**config.mk**
```make
export PLATFORM = ihp-sg13g2
export DESIGN_NAME = encoder83_seq
export DESIGN_NICKNAME = d
export VERILOG_FILES = /design/src/rtl/encoder83_seq.sv
export SDC_FILE = /design/constraint.sdc
export NUM_CORES = 1
export LEC_CHECK = 0
export BUFFER_PORTS_ARGS = -buffer_cell sg13g2_buf_2
export CAP_MARGIN = 20
export CELL_PAD_IN_SITES_DETAIL_PLACEMENT = 1
export CELL_PAD_IN_SITES_GLOBAL_PLACEMENT = 1
export CORE_MARGIN = 20
export CORE_UTILIZATION = 30
export CTS_CLUSTER_DIAMETER = 50
export DETAILED_ROUTE_END_ITERATION = 16
export PLACE_DENSITY = 0.64
export SETUP_SLACK_MARGIN = 0.15
export SYNTH_ARGS = -nofsm -noshare
export SYNTH_HDL_FRONTEND = slang
export SYNTH_SLANG_ARGS = --single-unit
```
**constraint.sdc**
```tcl
create_clock -name i_clk -period 2.8 [get_ports i_clk]
set_input_delay 0.42 -clock i_clk [delete_from_list [all_inputs] [get_ports i_clk]]
set_output_delay 0.42 -clock i_clk [all_outputs]
set_load 0.1 [all_outputs]
```
**src/rtl/encoder83_seq.sv**
```systemverilog
// ============================================================================
// encoder83_seq : registered 8-to-3 priority encoder with edge capture,
//                 pending bitmap and valid/ready grant handshake.
// Revision      : 1.0
// ============================================================================
`default_nettype none

module encoder83_seq (
  input  logic       i_clk,
  input  logic       i_rst_n,
  input  logic [7:0] i_y,
  input  logic       i_opt,
  input  logic       i_clr,
  input  logic       i_ready,
  output logic [2:0] o_sel,
  output logic       o_valid,
  output logic       o_multi,
  output logic [7:0] o_pend,
  output logic       o_ovf
);

  typedef enum logic [0:0] {
    IDLE    = 1'b0,
    PRESENT = 1'b1
  } state_t;

  state_t     state_q, state_d;
  logic [7:0] req_q, req_d;
  logic [7:0] pend_q, pend_d;
  logic [2:0] sel_q, sel_d;
  logic       valid_q, valid_d;
  logic       multi_q, multi_d;
  logic       ovf_q, ovf_d;

  logic [7:0] w_req;
  logic [7:0] w_rise;
  logic [7:0] w_clr_mask;
  logic       w_hs;
  logic [2:0] w_lowest;
  logic [3:0] w_count;

  always_comb begin
    w_req      = i_opt ? i_y : ~i_y;
    w_rise     = w_req & ~req_q;
    w_hs       = valid_q & i_ready;
    w_clr_mask = w_hs ? (8'b1 << sel_q) : 8'h00;

    // Descending scan so the lowest set bit is the last one written.
    w_lowest = 3'd0;
    w_count  = 4'd0;
    for (int i = 7; i >= 0; i--) begin
      if (pend_q[i]) begin
        w_lowest = 3'(i);
      end
      w_count = w_count + {3'b000, pend_q[i]};
    end

    req_d   = w_req;
    pend_d  = (pend_q & ~w_clr_mask) | w_rise;
    ovf_d   = ovf_q | (|(w_rise & pend_q & ~w_clr_mask));
    state_d = state_q;
    sel_d   = sel_q;
    valid_d = valid_q;
    multi_d = multi_q;

    case (state_q)
      IDLE: begin
        if (|pend_q) begin
          sel_d   = w_lowest;
          multi_d = (w_count > 4'd1);
          valid_d = 1'b1;
          state_d = PRESENT;
        end
      end
      PRESENT: begin
        if (i_ready) begin
          valid_d = 1'b0;
          state_d = IDLE;
        end
      end
      default: begin
        valid_d = 1'b0;
        state_d = IDLE;
      end
    endcase

    // Clear wins over capture and handshake; req_d still tracks the lines.
    if (i_clr) begin
      pend_d  = 8'h00;
      ovf_d   = 1'b0;
      valid_d = 1'b0;
      multi_d = 1'b0;
      sel_d   = 3'd0;
      state_d = IDLE;
    end
  end

  always_ff @(posedge i_clk or negedge i_rst_n) begin
    if (!i_rst_n) begin
      state_q <= IDLE;
      req_q   <= 8'h00;
      pend_q  <= 8'h00;
      sel_q   <= 3'd0;
      valid_q <= 1'b0;
      multi_q <= 1'b0;
      ovf_q   <= 1'b0;
    end else begin
      state_q <= state_d;
      req_q   <= req_d;
      pend_q  <= pend_d;
      sel_q   <= sel_d;
      valid_q <= valid_d;
      multi_q <= multi_d;
      ovf_q   <= ovf_d;
    end
  end

  assign o_sel   = sel_q;
  assign o_valid = valid_q;
  assign o_multi = multi_q;
  assign o_pend  = pend_q;
  assign o_ovf   = ovf_q;

endmodule

`default_nettype wire

```
==> impl_metrics.yaml, run 1 <==
critical_path:
  worstPathArrival_ns: 0.84
  cp_max_fo: 7
  critPathKind: "register to primary output"
  cp-start-kind: "register"
  cp_data_required_time_ns: 2.38
  end_kind: "primary output"
die:
  initial_core_util_pct: 31.5
  top_level_ports: 27
  die_w_um: 127
  die_y_um: 127
  taps: 0
  rows: 22
  core_um2: 7190
  die-area_um2: 16100
pwr:
  swShare_pct: 29.2
  cellPowerDensity_nw_per_um2: 342
  ir_drop_mv: 1.88
  pwr-share-clk_pct: 15.7
  p_int_uw: 626
  p_switching_uw: 259
  pwr-share-comb_pct: 26.4
  leakage_uw: 0.281
  pwr-share-seq_pct: 57.9
clock_network:
  cts_hold_buffers: 0
  tritoncts: "done"
  h-tree-depth: 2
  cts.sinks: 23
  cts_resized: 0
  clk_pin_slew_ns: 0.04
  post-cts-setup-buffer-count: 0
  numCtsBuffers: 5
  clockRootBuffer: "buf_4"
  cts_buffer_depth: 2
  clkLatencyLatePin_ns: 0.20
synth:
  synth_top_cell_area_share_pct: 49.8
  avgSynthCellArea_um2: 16.6
  ys.flop_type: "dfrbpq_1"
  postSynthCellCount: 136
  synth_fp_nets: 149
  yosysTopAreaCell: "dfrbpq_1"
  synth_area_leaders: "dfrbpq_1 (50%), xnor2_1 (5.8%), a21oi_1 (5.6%), nor2_1 (5.1%), o21ai_1 (3.2%)"
  yosys-top-cells-count: "dfrbpq_1 (23), nor2_1 (16), a21oi_1 (14)"
  synth-seq-cells: 23
  post-synth-top-count-cell: "dfrbpq_1"
  yosysSeqAreaShare_pct: 49.8
  yosys.cell_types.count: 26
  syn_area_um2: 2260
  ys_warn_count: 1
placement:
  place_hpwl_mm: 4.01
  gp_congestion: 0.506
  dpl_cell_area_um2: 2510
  port_buffers: 26
timing:
  setup_viol: 0
  fin_tns_setup_ns: 0
  drv_slew: 0
  fmax_mhz: 792
  fin_crit_ns: 1.26
  hold_violations: 0
  period_share_pct: 45.1
  clock_skew_ns: 0.00934
  drv_fanout: 0
  rsz0062_at_grt: "false"
  slew_headroom_pct: 90.9
  tightest_slew_ns: 0.228
routing:
  drc: 0
  firstDrtPassIters: 4
  vias: 1076
  via_per_inst: 6.15
  wl_per_cell_um: 28.5
  routed_wl_mm: 4.98
  dr.first_iter.drc_count: 67
  drtAntennaViolNets: 0
grt:
  grt_pass1_wl_mm: 7.80
  groute.usage.overall_pct: 4.53
  gr-total-overflow: 0
  grt_pass1_vias: 1167
  globalRoutemetal4Util_pct: 0
  grt_use_metal2_pct: 11.2
  grt_max_degree: 9
  busiest_layer: "Metal2"
  antenna_found_initial: 0
  grtUsagemetal3_pct: 7.36
run_status:
  status: "completed"
flow_run:
  maxCapViolations: 0
layout:
  stdcell_area_um2: 2590
  syn2layout_area_growth_pct: 14.4
  fin_util_pct: 36.0
  drive_above_1_share_pct: 19.4
  n_antenna_cell: 0
  nNetsFinal: 189
worst_hold_path:
  hold_class: "register to register"
==> worst paths after layout <==
check | startpoint | endpoint | slack (ns) | depth (start not counted)
worst max register to register | o_pend[1] | o_multi | 1.64 | 6
worst min-delay path | o_pend[1] | o_pend[1] | 0.34 | 2
min in group asynchronous | i_rst_n | req_q[4] | 0.42 | 1
worst min register to register | o_pend[1] | o_pend[1] | 0.34 | 2
max in group asynchronous | i_rst_n | o_pend[2] | 1.90 | 3
worst max-delay path | o_pend[7] | o_pend[7] | 1.54 | 2
==> cell usage in the layout, fill, tap and decap left out, types with 3 or more instances in the layout <==
cell type,instances
nand2_1,5
nor3_1,4
buf_4,5
buf_1,9
xnor2_1,9
a22oi_1,4
nor2_1,16
nor2b_1,6
buf_2,26
inv_1,13
nand3b_1,4
nand2b_1,5
or2_1,4
dfrbpq_1,23
and3_1,3
o21ai_1,8
nand3_1,4
a21oi_1,14
==> routing by layer <==
metal   share of wire [%]  routed length [um]
Metal2                 54                2670
Metal3                 45                2220
Metal4                1.8                  90
Metal5                  0                   0
==> flip-flops by register name (all words and copies together), names as in the netlist <==
signal	count
o_multi	1
o_ovf	1
o_pend	8
o_sel	3
o_valid	1
req_q	8
state_q	1
==> stage by stage <==
stage,total power (uW),setup WS [ns],instances,hold WS (ns)
floorplan,691,1.51,136,0.306
global placement,744,1.57,169,0.313
detailed placement,752,1.52,169,0.330
CTS,891,1.53,175,0.351
global route,923,1.47,175,0.369
finish,885,1.54,175,0.342
==> cells by family after synthesis <==
| group | after synthesis | share of synthesized area (%) |
|---|---|---|
| compound gates | 30 | 13.1 |
| xor+xnor | 11 | 7.06 |
| buf+inv | 14 | 5.21 |
| flops | 23 | 49.8 |
| mux | 1 | 0.802 |
| simple gates | 57 | 24.0 |
==> worst max-delay path: stages (launching register included) <==
cell and delay [ns]:
dfrbpq_1 0.21, buf_1 0.18, buf_2 0.27
==> cell type report <==
type	instances	area (um^2)
clock buffer	5	72.6
fill	522	4600
sequential	23	1130
inverter	12	65.3
clock inverter	1	5.44
timing repair buffer	35	301
multi-input combinational	99	1020
==> power by group through the flow <==
stage          Sequential [uW]  Clock [uW]  Combinational, uW
6_report                   512         139                233
5_1_grt                    517         155                252
4_1_cts                    513         142                236
3_5_place_dp               518           0                234
3_3_place_gp               516           0                228
2_1_floorplan              601           0               90.4
Note: power is estimated with default switching activity, not from simulation.
==> run 2: changes to the inputs <==
- ABC_AREA: default -> 1
- PLACE_DENSITY: 0.64 -> 0.67
- clock period: 2.8 -> 1 ns (I/O delays scaled with it)
==> run 2 against run 1 <==
  * Worst hold slack got worse by 0.23 ns
  * Utilization rose by 6.2 points
  * Critical path depth is 6 higher
  * Sequential power rose to 2.8 times the previous value
  * Flip-flop and latch count unchanged
  * Power rose to 3.1 times the previous value
  * Register-to-register slack got worse by 1.6 ns
  * Synthesized cell count up 11%
  * Clock power increased to 3.1 times the previous value
  * Highest routed layer unchanged
==> impl_metrics.yaml, run 2 <==
routing:
  drtAntennaViolNets: 0
  vias: 1146
  drc: 0
  wl_metal3_mm: 2.34
  wl_metal2_mm: 2.95
  route.metal4.wl_um: 113
  via_per_inst: 5.33
  firstDrtPassIters: 4
  dr.first_iter.drc_count: 52
  routed_wl_mm: 5.40
  wl_per_cell_um: 25.1
layout:
  nNetsFinal: 227
  syn2layout_area_growth_pct: 33.5
  multi_input_area_um2: 1030
  drive_above_1_share_pct: 42.3
  fill_cells: 538
  layout_common_cells: "buf_2 (27), buf_1 (25), inv_1 (17), a21oi_1 (14)"
  regArea_um2: 1150
  n_antenna_cell: 0
  final_common_cell: "buf_2"
critical_path:
  end_kind: "register"
  r2r-start: "o_valid"
  r2r_slack_ns: 0.006
  path_cells: "inv_4 > nor3_2 > buf_2 > a21oi_2 > nand2b_1 > nand2_1 > nor4_2 > a21oi_1"
  slowest_delay_ns: 0.21
  critPathKind: "register to register"
  crit_slowest_cell: "dfrbpq_2"
  cp_top_family: "simple AND/OR/NAND/NOR gates"
  cp-start-kind: "register"
  reg2reg_to: "o_ovf"
  r2r_cells: 8
  crit_start: "o_valid"
  path_buf_inv: 2
  cp_data_required_time_ns: 1.08
  endpoint: "o_ovf"
  worstPathArrival_ns: 1.07
  cp_max_fo: 3
  cp_num_cells: 8
run_status:
  status: "completed"
clock_network:
  cts_buffer_depth: 2
  clk_pin_slew_ns: 0.05
  h-tree-depth: 2
  numCtsBuffers: 5
  cts.sinks: 23
  clkLatencyLatePin_ns: 0.20
  cts_hold_buffers: 0
  clockRootBuffer: "buf_4"
  tritoncts: "done"
die:
  top_level_ports: 27
  die_w_um: 127
  die-area_um2: 16200
  die_y_um: 127
  taps: 0
  core_um2: 7220
  rows: 22
  initial_core_util_pct: 31.7
grt:
  grt_max_degree: 9
  antenna_found_initial: 0
  gr-total-overflow: 0
  grt_pass1_wl_mm: 8.16
  groute.usage.overall_pct: 4.65
  grt_pass1_vias: 1247
timing:
  fmax_mhz: 1010
  slew_headroom_pct: 89.6
  clock_skew_ns: 0.00537
  drv_slew: 0
  fin_crit_ns: 0.994
  holdWs_ns: 0.114
  hold_violations: 0
  setup_viol: 0
  tightest_slew_ns: 0.260
  drv_fanout: 0
  rsz0062_at_grt: "true"
  period_share_pct: 99.4
synth:
  yosys.cell_types.count: 23
  synth-seq-cells: 23
  synth_fp_nets: 164
  ys.flop_type: "dfrbpq_1"
  synth_area_leaders: "dfrbpq_1 (49%), a21oi_1 (7.1%), xnor2_1 (5.7%), inv_1 (5.5%), nand2b_1 (4.8%)"
  postSynthCellCount: 151
  synth_top_cell_area_share_pct: 49.2
  syn_area_um2: 2290
  yosysSeqAreaShare_pct: 49.2
  yosysTopAreaCell: "dfrbpq_1"
  ys_warn_count: 1
  yosys-top-cells-count: "dfrbpq_1 (23), inv_1 (23), a21oi_1 (18)"
  avgSynthCellArea_um2: 15.2
pwr:
  pwr-share-seq_pct: 53.0
  pwr-share-comb_pct: 31.2
  p_switching_uw: 833
  ir_drop_mv: 6.21
  swShare_pct: 30.6
  cellPowerDensity_nw_per_um2: 891
  power_uw: 2720
  pwr-share-clk_pct: 15.8
  leakage_uw: 0.256
  p_int_uw: 1890
placement:
  place_hpwl_mm: 3.93
  gp_congestion: 0.507
  port_buffers: 26
worst_hold_path:
  hold_class: "input pin to register"
flow_run:
  maxCapViolations: 0
## run 2: changes by cell type in the layout (fill, tap and decap cells not counted), moves of 6 or more
cell and change:
dfrbpq_2 +12, nand2_2 +12, nand2b_1 +7, nor2b_1 -6, inv_2 +7, buf_1 +16
nor2_2 +7, dfrbpq_1 -12
## run 2: worst min path at each step
stage | from | to | slack, ns | depth (start not counted)
final | i_y[3] | req_q[3] | 0.11 | 2
after global routing | i_y[5] | req_q[5] | 0.12 | 2
after CTS | i_y[7] | req_q[7] | 0.12 | 2
after detailed placement | o_multi | o_multi | 0.29 | 2
after global placement | o_multi | o_multi | 0.30 | 2
after floorplan | i_y[0] | req_q[0] | 0.24 | 1
## run 2: cells by family after synthesis
group | share of synthesized area (%)
simple gates | 25.0
compound gates | 10.9
xor+xnor | 6.34
flops | 49.2
buf+inv | 8.56
## run 2: power by group through the flow
stage / registers [uW] / logic [uW] / clock network (uW)
2_1_floorplan: 1700 / 265 / 0
3_3_place_gp: 1450 / 682 / 0
3_5_place_dp: 1450 / 694 / 0
4_1_cts: 1440 / 784 / 437
5_1_grt: 1450 / 905 / 466
6_report: 1440 / 848 / 431
## run 2: stage by stage
step	cells	instance area, um^2	setup TNS [ns]	setup WS (ns)	util [%]
6_report	215	3050	0	0.00646	42.3
5_1_grt	215	3050	-0.163	-0.0906	42.3
4_1_cts	207	2910	0	0.00430	40.2
3_5_place_dp	184	2580	-0.0358	-0.0358	35.7
3_3_place_gp	184	2580	0	0.0154	35.7
2_1_floorplan	151	2310	-0.0972	-0.0669	-
## run 2: what timing repair did
action                                  4_1_cts  5_1_grt
endpoints found under the setup margin        8       12
setup buffers                                15        8
resized for setup                            24       16
pin swaps                                    14       15
gates cloned                                  0        0
## run 2: worst reg2reg max path, stage delays in order, from the launching register on
cell and delay (ns):
dfrbpq_2 0.21, inv_4 0.04, nor3_2 0.10, buf_2 0.11
a21oi_2 0.06, nand2b_1 0.05, nand2_1 0.06, nor4_2 0.16
a21oi_1 0.09
## run 2: layer usage
layer   share of wire (%)  global-route usage (%)  up-vias
Metal2                 55                    11.2      514
Metal4                2.1                       0        0
Metal3                 43                    7.76       12
Metal5                  0                       0        -
Metal1                  -                       -      620
## run 2: area by class of cell
class / instances / area share [%]
sequential: 23 / 37.6
multi-input combinational: 99 / 33.6
timing repair buffer: 58 / 19.8
inverter: 27 / 5.94
clock buffer: 7 / 2.85
clock inverter: 1 / 0.178
==> run 3: changes to the inputs <==
- CORE_ASPECT_RATIO: default -> 0.7
- SETUP_SLACK_MARGIN: 0.15 -> default
==> run 3 against run 2 <==
  * Clock power fell by 3%
  * Combinational power fell by 15%
  * Flip-flop and latch count did not move
  * Clock skew barely moved
  * Critical endpoint is now o_multi
  * Setup slack improved by 0.0030 ns
  * Global-route usage fell by 0.36 points
  * Critical path depth rose by 3
  * Non-clock buffer count fell by 17
  * First-iteration DRC count fell by 7.7%
  * Routed wire length fell by 8.5%
==> impl_metrics.yaml, run 3 (synthesized netlist as in run 2, its figures left out) <==
pwr:
  swShare_pct: 30.2
  pwr-share-seq_pct: 55.8
  leakage_uw: 0.264
  p_int_uw: 1800
  pwr-share-clk_pct: 16.2
  cellPowerDensity_nw_per_um2: 942
  pwr-share-comb_pct: 28.0
  p_switching_uw: 777
  ir_drop_mv: 6.18
grt:
  grt_pass1_vias: 1162
  gr-total-overflow: 0
  antenna_found_initial: 0
  groute.usage.overall_pct: 4.29
  grt_pass1_wl_mm: 7.70
  grt_max_degree: 9
layout:
  fin_util_pct: 38.6
  syn2layout_area_growth_pct: 19.6
  drive_above_1_share_pct: 34.3
  final_common_cell: "buf_2"
  nNetsFinal: 210
  stdcell_area_um2: 2740
  n_antenna_cell: 0
  fill_cells: 528
  layout_common_cells: "buf_2 (26), inv_1 (23), a21oi_1 (18), buf_1 (17)"
run_status:
  status: "completed"
placement:
  port_buffers: 26
  place_hpwl_mm: 4.11
  gp_congestion: 0.504
  dpl_cell_area_um2: 2600
  dp_slack_ns: -0.0233
clock_network:
  h-tree-depth: 2
  cts_buffer_depth: 2
  cts_hold_buffers: 0
  numCtsBuffers: 5
  clk_pin_slew_ns: 0.04
  clockRootBuffer: "buf_4"
  cts.sinks: 23
  tritoncts: "done"
  clkLatencyLatePin_ns: 0.19
routing:
  dr.first_iter.drc_count: 48
  route.metal4.wl_um: 80
  routed_wl_mm: 4.94
  vias: 1094
  firstDrtPassIters: 4
  wl_metal3_mm: 2.37
  via_per_inst: 5.53
  drtAntennaViolNets: 0
  wl_metal2_mm: 2.48
  wl_per_cell_um: 24.9
  drc: 0
die:
  die-area_um2: 16300
  taps: 0
  initial_core_util_pct: 32.3
  rows: 18
  die_w_um: 144
  core_um2: 7090
  top_level_ports: 27
  die_y_um: 113
critical_path:
  cp_max_fo: 4
  cp-start-kind: "register"
  worstPathArrival_ns: 1.07
  cp_data_required_time_ns: 1.08
  critPathKind: "register to register"
  end_kind: "register"
timing:
  hold_violations: 0
  drv_slew: 0
  period_share_pct: 99.1
  slew_headroom_pct: 91.2
  drv_fanout: 0
  tightest_slew_ns: 0.221
  fin_crit_ns: 0.991
  fin_ws_ns: 0.00946
  setup_viol: 0
  rsz0062_at_grt: "true"
  fmax_mhz: 1010
  fin_tns_setup_ns: 0
  clock_skew_ns: 0.00564
worst_hold_path:
  hold_class: "input pin to register"
flow_run:
  maxCapViolations: 0
## run 3: worst paths after layout
check / startpoint / end / slack (ns) / depth (start not counted)
setup / recovery: o_pend[0] / o_multi / 0.009 / 11
hold / removal: i_y[5] / req_q[5] / 0.12 / 2
setup reg to reg: o_pend[0] / o_multi / 0.009 / 11
hold reg to reg: o_multi / o_multi / 0.31 / 2
max in group asynchronous: i_rst_n / req_q[4] / 0.53 / 2
min in group asynchronous: i_rst_n / req_q[3] / 0.20 / 1
## run 3: area by class of cell
class	count	area, um^2	share of cell area [%]
Clock buffer	7	87.1	3.18
Multi-Input combinational cell	99	983	35.9
Clock inverter	1	5.44	0.199
Timing Repair Buffer	41	345	12.6
Sequential cell	23	1150	42.0
Inverter	27	167	6.10
## run 3: power groups by stage
stage | Sequential [uW] | Combinational (uW) | Clock [uW]
3_5_place_dp | 1450 | 703 | 0
2_1_floorplan | 1700 | 265 | 0
4_1_cts | 1440 | 722 | 432
5_1_grt | 1440 | 776 | 468
6_report | 1440 | 722 | 417
3_3_place_gp | 1450 | 688 | 0
## run 3: per-stage QoR
step                      hold WS, ns  cells  total power, uW
after floorplan                 0.244    151             1970
after global placement          0.287    186             2140
after detailed placement        0.297    186             2160
after CTS                       0.108    196             2590
after global routing            0.110    198             2690
final                           0.117    198             2580
## run 3: what timing repair did
item / in CTS / in global routing
resized for setup: 4 / 1
pin swaps: 4 / 2
setup buffers: 2 / 2
endpoints found under the setup margin: 2 / 5
## run 3: critical path: stages (launching register included)
cell,delay [ns]
dfrbpq_2,0.23
inv_4,0.04
nand2_2,0.03
nand3_1,0.13
nand2_2,0.07
nand2_2,0.05
nand2_2,0.06
nand3_1,0.11
nand2_2,0.05
nand2_2,0.05
nand2_2,0.03
nand2_2,0.04
## run 3: layer usage
layer / GRT usage, % / part of all wire, % / vias up
Metal5: 0 / 0 / -
Metal3: 7.31 / 48 / 19
Metal1: - / - / 581
Metal4: 0 / 1.6 / 0
Metal2: 10.2 / 50 / 494
